==> config.mk <==
export PLATFORM = ihp-sg13g2
export DESIGN_NAME = io_handshake_seq
export DESIGN_NICKNAME = d
export VERILOG_FILES = /design/src/rtl/io_handshake_seq_pkg.sv /design/src/rtl/io_handshake_seq_sync_2ff.sv /design/src/rtl/io_handshake_seq.sv
export SDC_FILE = /design/constraint.sdc
export NUM_CORES = 1
export LEC_CHECK = 0
export BUFFER_PORTS_ARGS = -buffer_cell sg13g2_buf_2
export CAP_MARGIN = 10
export CORE_ASPECT_RATIO = 0.7
export CORE_MARGIN = 20
export CORE_UTILIZATION = 34
export DETAILED_ROUTE_END_ITERATION = 10
export PLACE_DENSITY = 0.54
export SLEW_MARGIN = 20
export SYNTH_ARGS = -nofsm -noshare
export SYNTH_HDL_FRONTEND = slang
export SYNTH_SLANG_ARGS = --single-unit
==> constraint.sdc <==
create_clock -name g_clk -period 1.2 [get_ports g_clk]
set_input_delay 0.24 -clock g_clk [delete_from_list [all_inputs] [get_ports g_clk]]
set_output_delay 0.24 -clock g_clk [all_outputs]
set_load 0.05 [all_outputs]
==> src/rtl/io_handshake_seq_pkg.sv <==
// Shared definitions for the IN/OUT 4-phase handshake sequencer.
// Holds the state encoding, default widths and a wait-state helper.
package io_handshake_seq_pkg;

  localparam int D_WIDTH_DEF  = 8;
  localparam int TO_WIDTH_DEF = 8;
  localparam int TO_LIMIT_DEF = 200;

  typedef enum logic [2:0] {
    ST_IDLE       = 3'd0,
    ST_O_SETUP    = 3'd1,
    ST_O_WAIT_ACK = 3'd2,
    ST_O_WAIT_REL = 3'd3,
    ST_I_WAIT_ACK = 3'd4,
    ST_I_WAIT_REL = 3'd5
  } state_t;

  function automatic logic is_wait(input state_t s);
    return (s == ST_O_WAIT_ACK) || (s == ST_O_WAIT_REL) ||
           (s == ST_I_WAIT_ACK) || (s == ST_I_WAIT_REL);
  endfunction

endpackage

==> src/rtl/io_handshake_seq_sync_2ff.sv <==
// Two-flop synchroniser for the asynchronous peer acknowledge.
// Cleared by the same synchronous reset as the sequencer.
module sync_2ff (
  input  logic clk,
  input  logic clr,
  input  logic d,
  output logic q
);

  logic meta;

  always_ff @(posedge clk) begin
    if (clr) begin
      meta <= 1'b0;
      q    <= 1'b0;
    end else begin
      meta <= d;
      q    <= meta;
    end
  end

endmodule

==> src/rtl/io_handshake_seq.sv <==
// Sequences the 4-phase hs_out/hs_in handshake for IN and OUT instructions,
// owns bus_out and the RIN load strobe, and stalls the pipeline meanwhile.
module io_handshake_seq
  import io_handshake_seq_pkg::*;
#(
  parameter int D_WIDTH  = D_WIDTH_DEF,
  parameter int TO_WIDTH = TO_WIDTH_DEF,
  parameter int TO_LIMIT = TO_LIMIT_DEF
) (
  input  logic               g_clk,
  input  logic               g_clr,
  input  logic               out_req,
  input  logic               in_req,
  input  logic [D_WIDTH-1:0] out_data,
  input  logic [D_WIDTH-1:0] bus_in,
  input  logic               hs_in,
  input  logic               clr_to,
  output logic               hs_out,
  output logic [D_WIDTH-1:0] bus_out,
  output logic [D_WIDTH-1:0] rin_data,
  output logic               rin_load,
  output logic               stall,
  output logic               done,
  output logic               timeout,
  output state_t             fsm_state
);

  // Handshake: a request raised on hs_out is held until the synchronised
  // hs_in rises, then hs_out drops and the transfer ends when hs_in falls.
  state_t state, state_nxt;
  logic hs_s;
  logic [TO_WIDTH-1:0] cnt;
  logic hs_out_nxt, rin_load_nxt, done_nxt, to_set;
  logic [D_WIDTH-1:0] bus_out_nxt, rin_data_nxt;
  logic in_wait, to_hit, start_ok;

  sync_2ff u_sync (
    .clk (g_clk),
    .clr (g_clr),
    .d   (hs_in),
    .q   (hs_s)
  );

  assign in_wait   = is_wait(state);
  assign to_hit    = in_wait && (cnt == TO_WIDTH'(TO_LIMIT - 1));
  assign start_ok  = (state == ST_IDLE) && !hs_s && !done;
  assign stall     = (state != ST_IDLE) || ((out_req || in_req) && !done);
  assign fsm_state = state;

  always_ff @(posedge g_clk) begin
    if (g_clr) begin
      state    <= ST_IDLE;
      hs_out   <= 1'b0;
      bus_out  <= '0;
      rin_data <= '0;
      rin_load <= 1'b0;
      done     <= 1'b0;
    end else begin
      state    <= state_nxt;
      hs_out   <= hs_out_nxt;
      bus_out  <= bus_out_nxt;
      rin_data <= rin_data_nxt;
      rin_load <= rin_load_nxt;
      done     <= done_nxt;
    end
  end

  always_comb begin
    state_nxt = state;
    case (state)
      ST_IDLE: begin
        if (start_ok && out_req)     state_nxt = ST_O_SETUP;
        else if (start_ok && in_req) state_nxt = ST_I_WAIT_ACK;
      end
      ST_O_SETUP:    state_nxt = ST_O_WAIT_ACK;
      ST_O_WAIT_ACK: begin
        if (hs_s)        state_nxt = ST_O_WAIT_REL;
        else if (to_hit) state_nxt = ST_IDLE;
      end
      ST_I_WAIT_ACK: begin
        if (hs_s)        state_nxt = ST_I_WAIT_REL;
        else if (to_hit) state_nxt = ST_IDLE;
      end
      ST_O_WAIT_REL, ST_I_WAIT_REL: begin
        if (!hs_s || to_hit) state_nxt = ST_IDLE;
      end
      default: state_nxt = ST_IDLE;
    endcase
  end

  always_comb begin
    hs_out_nxt   = hs_out;
    bus_out_nxt  = bus_out;
    rin_data_nxt = rin_data;
    rin_load_nxt = 1'b0;
    done_nxt     = 1'b0;
    to_set       = 1'b0;
    case (state)
      ST_IDLE: begin
        if (start_ok && out_req)     bus_out_nxt = out_data;
        else if (start_ok && in_req) hs_out_nxt  = 1'b1;
      end
      ST_O_SETUP: hs_out_nxt = 1'b1;
      ST_O_WAIT_ACK: begin
        if (hs_s) begin
          hs_out_nxt = 1'b0;
        end else if (to_hit) begin
          hs_out_nxt = 1'b0;
          done_nxt   = 1'b1;
          to_set     = 1'b1;
        end
      end
      ST_I_WAIT_ACK: begin
        if (hs_s) begin
          hs_out_nxt   = 1'b0;
          rin_data_nxt = bus_in;
          rin_load_nxt = 1'b1;
        end else if (to_hit) begin
          hs_out_nxt = 1'b0;
          done_nxt   = 1'b1;
          to_set     = 1'b1;
        end
      end
      ST_O_WAIT_REL, ST_I_WAIT_REL: begin
        if (!hs_s) begin
          done_nxt = 1'b1;
        end else if (to_hit) begin
          done_nxt = 1'b1;
          to_set   = 1'b1;
        end
      end
      default: hs_out_nxt = 1'b0;
    endcase
  end

  // Counter restarts on every state change and saturates instead of wrapping.
  always_ff @(posedge g_clk) begin
    if (g_clr) begin
      cnt     <= '0;
      timeout <= 1'b0;
    end else begin
      if (state_nxt != state)      cnt <= '0;
      else if (in_wait && cnt != '1) cnt <= cnt + 1'b1;
      if (to_set)      timeout <= 1'b1;
      else if (clr_to) timeout <= 1'b0;
    end
  end

endmodule

==> results.txt, run 1 <==
Status -> completed
# IOs -> 46
CP Launch Type -> flop
Die Ht -> 120.8 um
Pleak -> 294.9 nW
Routed vias -> 1617
Synth unique cells -> 27
Nets -> 330
Cts hold-fix bufs -> 0
Seq. cell area -> 0.001620 mm^2
Critical Path RT -> 1300 ps
# Taps -> 0
Std-Cell Rows -> 20
Detailed-route wire length -> 6421 um
Area growth from synthesis to layout -> 31.90%
Max Clk Rate -> 892.3 MHz
CTS Buffer Depth -> 2
H-tree lvl count -> 3
Setup Skew -> 3.311 ps
Pins over their fanout limit -> 0
CTS tree -> built
Simple-Gate Fraction of Synth Area -> 0.2738
Main synth FF type -> dfrbpq_1
Total grt overflow -> 0
Seq/Total Area, Yosys -> 0.5103
Sw Ratio -> 0.2075
Crit Path Max Fanout -> 8
Via density -> 5.166
Post-route ant nets -> 0
Metal2 Wirelength -> 3067 um
Crit path capture type -> flop
CTS Buf Count -> 9
Area contributors post-synth -> dfrbpq_1 (51%), nand2_1 (6.6%), a21oi_1 (6.3%)
Shortest period the worst path allows -> 1121 ps
CTS root buffer -> buf_4
# diodes -> 0
Synth Register Bits -> 33
WL per Instance -> 20.51 um
Clk sinks -> 33
Filler cells -> 549
Post-synthesis xor/xnor area fraction -> 0.01375
Power density over cell area -> 601.7 mW/mm^2
Die Width -> 155.4 um
Largest family of logic cells by synthesized area -> simple AND/OR/NAND/NOR gates
Synthesized cell area -> 0.003168 mm^2
Die area -> 0.01876 mm^2
Vias in the first global route -> 1778
Clock power frac -> 0.224
Worst-margin pin slew -> 248.0 ps
Core area -> 0.008709 mm^2
GRT Total Usage -> 0.04996
Final hold violations -> 0
IO buf count -> 45
Multi-input gate area -> 0.001464 mm^2
VDD IR max -> 5.038 mV
Fin. max-slew vios -> 0
Crit path DAT -> 1220 ps
Hpwl dp -> 5094 um
Logic pwr share -> 0.149
Drt initial violations -> 62
Mux share of post-synthesis cell area -> 0.05155
Final Setup Violations -> 0
Placed instance area -> 0.003968 mm^2
CP Class -> flop to flop
Antenna violations before repair -> 0
GP Congestion -> 0.5160
Reg power frac -> 0.626
First-pass GRT wire length -> 10400 um
Drt drc -> 0
Most numerous cell in the Yosys netlist -> dfrbpq_1
Largest net degree at the start of global routing -> 9
Final instance area -> 0.004179 mm^2
Syn_area_per_cell -> 16.16 um^2
Worst-path clk slew -> 40 ps
Internal -> 0.001992 W
Area share of the largest cell type after synthesis -> 0.5103
Share of cells above drive strength 1 -> 0.2109
Final Cycle Share -> 0.9339
Yosys top cell by area -> dfrbpq_1
Switch Pwr -> 0.0005216 W
HP Class -> input port to flop
Initial Util -> 0.3637
WL Metal4 -> 38 um
Most instantiated cells after synthesis -> dfrbpq_1 (33), nand2_1 (29), a21oi_1 (22), and2_1 (14), nor2_1 (14)
Power Total -> 0.002514 W
Detail Route Metal3 WL -> 3315 um
Max-Cap Viols -> 0
Latest clock arrival within the worst-skew pair -> 220 ps
Complex-gate fraction of the synthesized area -> 0.1162
Slew Limit Headroom -> 0.9011
Syn. warnings -> 1
Gate Count Post-Synth -> 196
First drt pass iteration count -> 4
## final timing paths
kind / startpoint / end / slack (ps) / depth (start not counted)
setup reg to reg: cnt[4] / cnt[4] / 80 / 6
hold reg to reg: u_sync.meta / u_sync.q / 260 / 1
hold / removal: hs_in / u_sync.meta / 180 / 2
setup / recovery: cnt[4] / cnt[4] / 80 / 6
## cell families after synthesis
| logic type | Yosys count |
|---|---|
| other | 1 |
| muxes | 9 |
| xor gates and xnor gates | 3 |
| AOI/OAI and AO/OA | 38 |
| DFF | 33 |
| and+or+nand+nor | 98 |
| buffers and inverters | 14 |
## power groups by stage
stage / logic (W) / clock network [W] / registers [W]
4_1_cts: 0.000375 / 0.000588 / 0.00157
3_3_place_gp: 0.000381 / 0 / 0.00159
3_5_place_dp: 0.000373 / 0 / 0.00159
2_1_floorplan: 0.000188 / 0 / 0.00166
6_report: 0.000376 / 0.000564 / 0.00157
5_1_grt: 0.000413 / 0.000637 / 0.00158
## sequential cells by signal (all words and copies together) (netlist names)
signal / flops
bus_out: 8
cnt: 8
rin_data: 8
fsm_state: 3
done: 1
hs_out: 1
rin_load: 1
timeout: 1
u_sync.meta: 1
u_sync.q: 1
## timing repair
| item | CTS | global route |
|---|---|---|
| setup buffers | 0 | 2 |
| resized for setup | 0 | 6 |
| setup endpoints to repair | 0 | 20 |
## placed cells by master (no fill, tap or decap), types with 11 or more instances in the layout
cell      instances
tiehi            33
nor2_1           13
inv_1            11
dfrbpq_1         31
buf_2            50
and2_1           14
nand2_1          29
buf_1            28
a21oi_1          22
## final cells by class
class                      instances  share of cell area
sequential                        33              0.3878
multi-input combinational        148              0.3504
timing repair buffer              78              0.1572
tie                               33             0.05732
clock buffer                       9             0.03126
clock inverter                     7            0.009119
inverter                           5            0.006947
## stage by stage
stage | hold WS (ps) | utilization | cells | setup TNS [ps] | setup slack (ps)
after floorplan | 246.4 | - | 228 | 0 | 18.16
after global placement | 248.8 | 0.4556 | 295 | 0 | 58.65
after detailed placement | 247.8 | 0.4556 | 295 | 0 | 60.37
after CTS | 166.5 | 0.4750 | 311 | 0 | 37.64
after global routing | 152.6 | 0.4798 | 313 | -11.63 | -11.63
final | 176.2 | 0.4798 | 313 | 0 | 79.35
## layer usage
layer | global-route usage | part of all wire | vias to the layer above
Metal1 | - | - | 896
Metal4 | 0 | 0.0059 | 0
Metal2 | 0.1092 | 0.48 | 711
Metal3 | 0.09239 | 0.52 | 10
Metal5 | 0 | 0 | -
## critical path, stage by stage, from the launching register on
cell and delay, ps:
dfrbpq_1 190, or3_1 110, or3_1 110, nand4_1 140, a221oi_1 180, buf_2 160, and3_1 120
(Power assumes the default switching activity.)
==> inputs of run 2 (changes only) <==
--- a/config.mk
+++ b/config.mk
@@ -5,6 +5,7 @@
 export SDC_FILE = /design/constraint.sdc
 export NUM_CORES = 1
 export LEC_CHECK = 0
+export ABC_AREA = 1
 export BUFFER_PORTS_ARGS = -buffer_cell sg13g2_buf_2
 export CAP_MARGIN = 10
 export CORE_ASPECT_RATIO = 0.7
==> results.txt, run 2 <==
Std-Cell Rows -> 20
CTS Buf Count -> 9
Synthesized cell area -> 0.003025 mm^2
Area share of the largest cell type after synthesis -> 0.5345
Final hold violations -> 0
Main synth FF type -> dfrbpq_1
Via density -> 4.873
Synth Register Bits -> 33
Multi-input gate area -> 0.001208 mm^2
CP Launch Type -> flop
VDD IR max -> 9.543 mV
Yosys top cell by area -> dfrbpq_1
Area growth from synthesis to layout -> 37.25%
Detailed-route wire length -> 6151 um
DP Cell Count -> 284
WL per Instance -> 19.53 um
GP Congestion -> 0.4876
Largest net degree at the start of global routing -> 9
Post-place setup slack -> 58.50 ps
Critical Path RT -> 1310 ps
Antenna violations before repair -> 0
First-pass GRT wire length -> 9216 um
Syn_area_per_cell -> 15.43 um^2
Synth unique cells -> 25
Die Width -> 152.7 um
Share of cells above drive strength 1 -> 0.3048
Die area -> 0.01816 mm^2
Final Cycle Share -> 0.9856
RSZ-0062 raised after global routing -> true
Syn. warnings -> 1
Seq/Total Area, Yosys -> 0.5345
Most numerous cell in the Yosys netlist -> dfrbpq_1
Power density over cell area -> 627.1 mW/mm^2
Most common cell after layout, fill and taps aside -> buf_2
Die Ht -> 118.9 um
H-tree lvl count -> 3
Post-route ant nets -> 0
Slew Limit Headroom -> 0.9339
Drt initial violations -> 46
Vias in the first global route -> 1580
Worst-margin pin slew -> 165.7 ps
Total grt overflow -> 0
Setup slack after layout -> 17.34 ps
Shortest period the worst path allows -> 1183 ps
Seq. cell area -> 0.001626 mm^2
Pins over their fanout limit -> 0
Latest clock arrival within the worst-skew pair -> 220 ps
Drt drc -> 0
Area contributors post-synth -> dfrbpq_1 (53%), a21oi_1 (6.6%), o21ai_1 (6.6%)
Regs by FF count -> bus_out x8, cnt x8, rin_data x8
Gate Count Post-Synth -> 196
Routed vias -> 1535
Pleak -> 285.4 nW
Most instantiated cells after synthesis -> dfrbpq_1 (33), inv_1 (31), a21oi_1 (22), o21ai_1 (22), nand2_1 (18)
CP Class -> flop to flop
Hold Startpoint -> g_clr
Crit Path Max Fanout -> 5
CTS tree -> built
HP Class -> input port to flop
Crit path DAT -> 1290 ps
CTS Buffer Depth -> 2
GRT Total Usage -> 0.04662
Worst-path clk slew -> 40 ps
Reg2reg path depth -> 8
# IOs -> 46
TNS Setup -> 0 ps
Crit path capture type -> flop
Initial Util -> 0.3562
Final Setup Violations -> 0
Commonest cells after routing, fill and taps aside -> buf_2 (49), inv_1 (38), tiehi (33)
# Taps -> 0
Hpwl dp -> 4676 um
Hold_ws -> 161.7 ps
WHS Path Cells -> 2
Non-Filler Instances -> 315
Critical Path Start -> fsm_state[1]
CTS root buffer -> buf_4
IO buf count -> 45
Core area -> 0.008491 mm^2
Setup Skew -> 3.949 ps
First drt pass iteration count -> 4
# diodes -> 0
Max Clk Rate -> 845.5 MHz
Max-Cap Viols -> 0
Filler cells -> 538
Cts hold-fix bufs -> 0
R2R Path Start -> fsm_state[1]
Status -> completed
Clk sinks -> 33
Fin. max-slew vios -> 0
Nets -> 332
Power Total -> 0.002604 W
[run 2: cell types whose count changed after synthesis, moves of 4 or more]
cell	delta
and2_1	-14
and3_1	-5
inv_1	+26
mux2_1	-9
nand2_1	-11
nand2_2	+5
nor2b_1	-4
nor3_1	+6
o21ai_1	+13
[run 2: cell type report]
type	instances	area share
clock buffer	9	0.03147
tie	33	0.05769
multi-input combinational	123	0.2911
inverter	34	0.04764
timing repair buffer	76	0.1713
sequential	33	0.3916
clock inverter	7	0.009178
[run 2: layer usage]
layer | global-route usage | routed length, um | up-vias
Metal4 | 0 | 144 | 0
Metal2 | 0.1062 | 3149 | 654
Metal3 | 0.08308 | 2856 | 23
Metal1 | - | - | 858
Metal5 | 0 | 0 | -
[run 2: worst max-delay path: stages (launching register included)]
cell      delay (ps)
dfrbpq_2         210
xnor2_1          130
nor2_2           100
nand3_1          180
a21oi_2          100
nand3_1           90
nand2_2          100
buf_2            110
nor3_2            30
[run 2: power by group]
group	switching (W)	total [W]	internal (W)
clock network	0.000272	0.000564	0.000292
logic	0.000288	0.000453	0.000165
registers	0.0000217	0.00159	0.00157
[run 2: worst paths after layout]
check	to	slack [ps]
max	cnt[3]	20
min	u_sync.meta	160
max reg2reg	cnt[3]	20
min reg2reg	u_sync.q	260
[run 2: what timing repair did]
| action | CTS | global route |
|---|---|---|
| setup endpoints to repair | 0 | 18 |
| gates resized for setup | 0 | 20 |
| hold endpoints to repair | 0 | 0 |
| setup buffers | 0 | 15 |
[run 2: cells by family after synthesis]
| kind of cell | share of synthesized area |
|---|---|
| other | 0.002400 |
| AO/OA/AOI/OAI | 0.1416 |
| flip-flops | 0.5345 |
| AND/OR/NAND/NOR | 0.2112 |
| XOR/XNOR | 0.02400 |
| buffers and inverters | 0.08638 |
[run 2: stage by stage]
step / utilization / instance area, um^2
floorplan: - / 3259
global placement: 0.4395 / 3732
detailed placement: 0.4395 / 3732
CTS: 0.4594 / 3901
global route: 0.4889 / 4151
finish: 0.4889 / 4151
==> inputs of run 3 (changes only) <==
--- a/config.mk
+++ b/config.mk
@@ -6,7 +6,7 @@
 export NUM_CORES = 1
 export LEC_CHECK = 0
 export ABC_AREA = 1
-export BUFFER_PORTS_ARGS = -buffer_cell sg13g2_buf_2
+export BUFFER_PORTS_ARGS = -buffer_cell sg13g2_buf_4
 export CAP_MARGIN = 10
 export CORE_ASPECT_RATIO = 0.7
 export CORE_MARGIN = 20
==> results.txt, run 3 (same netlist as run 2, synthesis figures left out) <==
Status -> completed
Pins over their fanout limit -> 0
Non-Filler Instances -> 309
# diodes -> 0
Crit path capture type -> flop
Max-Cap Viols -> 0
Routed vias -> 1489
Drt drc -> 0
Final hold violations -> 0
Drt initial violations -> 71
VDD IR max -> 9.404 mV
First-pass GRT wire length -> 9388 um
CP Class -> flop to flop
Internal -> 0.002040 W
Slowest-stage cell, CP -> dfrbpq_2
Bufs and invs on worst path -> 2
Antenna violations before repair -> 0
Fin. max-slew vios -> 0
Setup Skew -> 3.104 ps
# IOs -> 46
Sw Ratio -> 0.2219
RSZ-0062 raised after global routing -> true
Clk sinks -> 33
Die area -> 0.01816 mm^2
Crit path DAT -> 1280 ps
Pleak -> 283.3 nW
Largest net degree at the start of global routing -> 9
Die Width -> 152.7 um
Latest clock arrival within the worst-skew pair -> 220 ps
First drt pass iteration count -> 4
TNS Setup -> 0 ps
Post-place setup slack -> 47.14 ps
Vias in the first global route -> 1598
Worst-path clk slew -> 40 ps
Detail Route Metal3 WL -> 2888 um
Nets -> 326
Regs by FF count -> bus_out x8, cnt x8, rin_data x8
Final Cycle Share -> 0.9860
Setup slack after layout -> 16.82 ps
# Taps -> 0
WL Metal4 -> 63 um
Reg power frac -> 0.606
Switch Pwr -> 0.0005820 W
CTS Buffer Depth -> 2
HP Class -> input port to flop
GP Congestion -> 0.4827
Logic pwr share -> 0.175
Shortest period the worst path allows -> 1183 ps
WL per Instance -> 19.41 um
Critical Path RT -> 1300 ps
Core area -> 0.008491 mm^2
Crit Path Max Fanout -> 8
Max Clk Rate -> 845.2 MHz
Std-Cell Rows -> 20
Final Setup Violations -> 0
H-tree lvl count -> 3
Hpwl dp -> 4710 um
Post-route ant nets -> 0
CP Launch Type -> flop
Power density over cell area -> 611.4 mW/mm^2
Commonest cells after routing, fill and taps aside -> buf_4 (56), inv_1 (38), tiehi (33)
Delay-heaviest family, CP -> simple AND/OR/NAND/NOR gates
CTS Buf Count -> 9
Area growth from synthesis to layout -> 41.81%
Die Ht -> 118.9 um
Initial Util -> 0.3562
Clock power frac -> 0.219
Most common cell after layout, fill and taps aside -> buf_4
Power Total -> 0.002622 W
Detailed-route wire length -> 5998 um
Crit path cell chain -> nor2_2 > inv_2 > nor2_2 > nand2_2 > nor3_2 > a21oi_2 > nand3_1 > nand2_2 > buf_8 > nor3_1
DP Cell Count -> 285
Via density -> 4.819
CTS root buffer -> buf_4
Total grt overflow -> 0
IO buf count -> 45
CTS tree -> built
Metal2 Wirelength -> 3046 um
GRT Total Usage -> 0.04706
Slew Limit Headroom -> 0.9353
Crit-path max cell delay -> 220 ps
Worst-margin pin slew -> 162.2 ps
Share of cells above drive strength 1 -> 0.2686
## run 3: changes by cell type in the layout (fill, tap and decap cells not counted), sizes merged
| cell | previous run | this run |
|---|---|---|
| buf | 85 | 79 |
## run 3: final timing paths
| kind | startpoint | end | slack (ps) | depth (start not counted) |
|---|---|---|---|---|
| hold / removal | g_clr | u_sync.meta | 150 | 2 |
| hold reg to reg | u_sync.meta | u_sync.q | 260 | 1 |
| setup reg to reg | fsm_state[1] | cnt[5] | 20 | 10 |
| setup / recovery | fsm_state[1] | cnt[5] | 20 | 10 |
## run 3: final cells by class
| cell class | instances | area (um^2) |
|---|---|---|
| Multi-Input combinational cell | 123 | 1179 |
| Clock inverter | 7 | 38.10 |
| Sequential cell | 33 | 1620 |
| Timing Repair Buffer | 70 | 883.6 |
| Tie cell | 33 | 239.5 |
| Inverter | 34 | 197.8 |
| Clock buffer | 9 | 130.6 |
| Fill cell | 516 | 4202 |
## run 3: power groups by stage
stage | logic (W) | clock network [W] | registers, W
after global routing | 0.000498 | 0.000647 | 0.00159
after detailed placement | 0.000408 | 0 | 0.00161
after CTS | 0.000410 | 0.000593 | 0.00159
after global placement | 0.000414 | 0 | 0.00160
after floorplan | 0.000177 | 0 | 0.00169
final | 0.000459 | 0.000575 | 0.00159
## run 3: metrics by stage
step / area, um^2 / hold WS, ps / utilization
2_1_floorplan: 3259 / 246.4 / -
3_3_place_gp: 3981 / 250.0 / 0.4688
3_5_place_dp: 3981 / 249.2 / 0.4688
4_1_cts: 4150 / 141.1 / 0.4887
5_1_grt: 4289 / 123.2 / 0.5051
6_report: 4289 / 149.8 / 0.5051
## run 3: per-layer routing
metal | track usage | share of wire | vias up
Metal3 | 0.08365 | 0.48 | 17
Metal5 | 0 | 0 | -
Metal4 | 0 | 0.011 | 0
Metal2 | 0.1075 | 0.51 | 623
Metal1 | - | - | 849
## run 3: timing repair
| action | in CTS | in global routing |
|---|---|---|
| setup buffers | 0 | 8 |
| endpoints found under the setup margin | 0 | 18 |
| hold buffers | 0 | 0 |
| resized for setup | 0 | 7 |
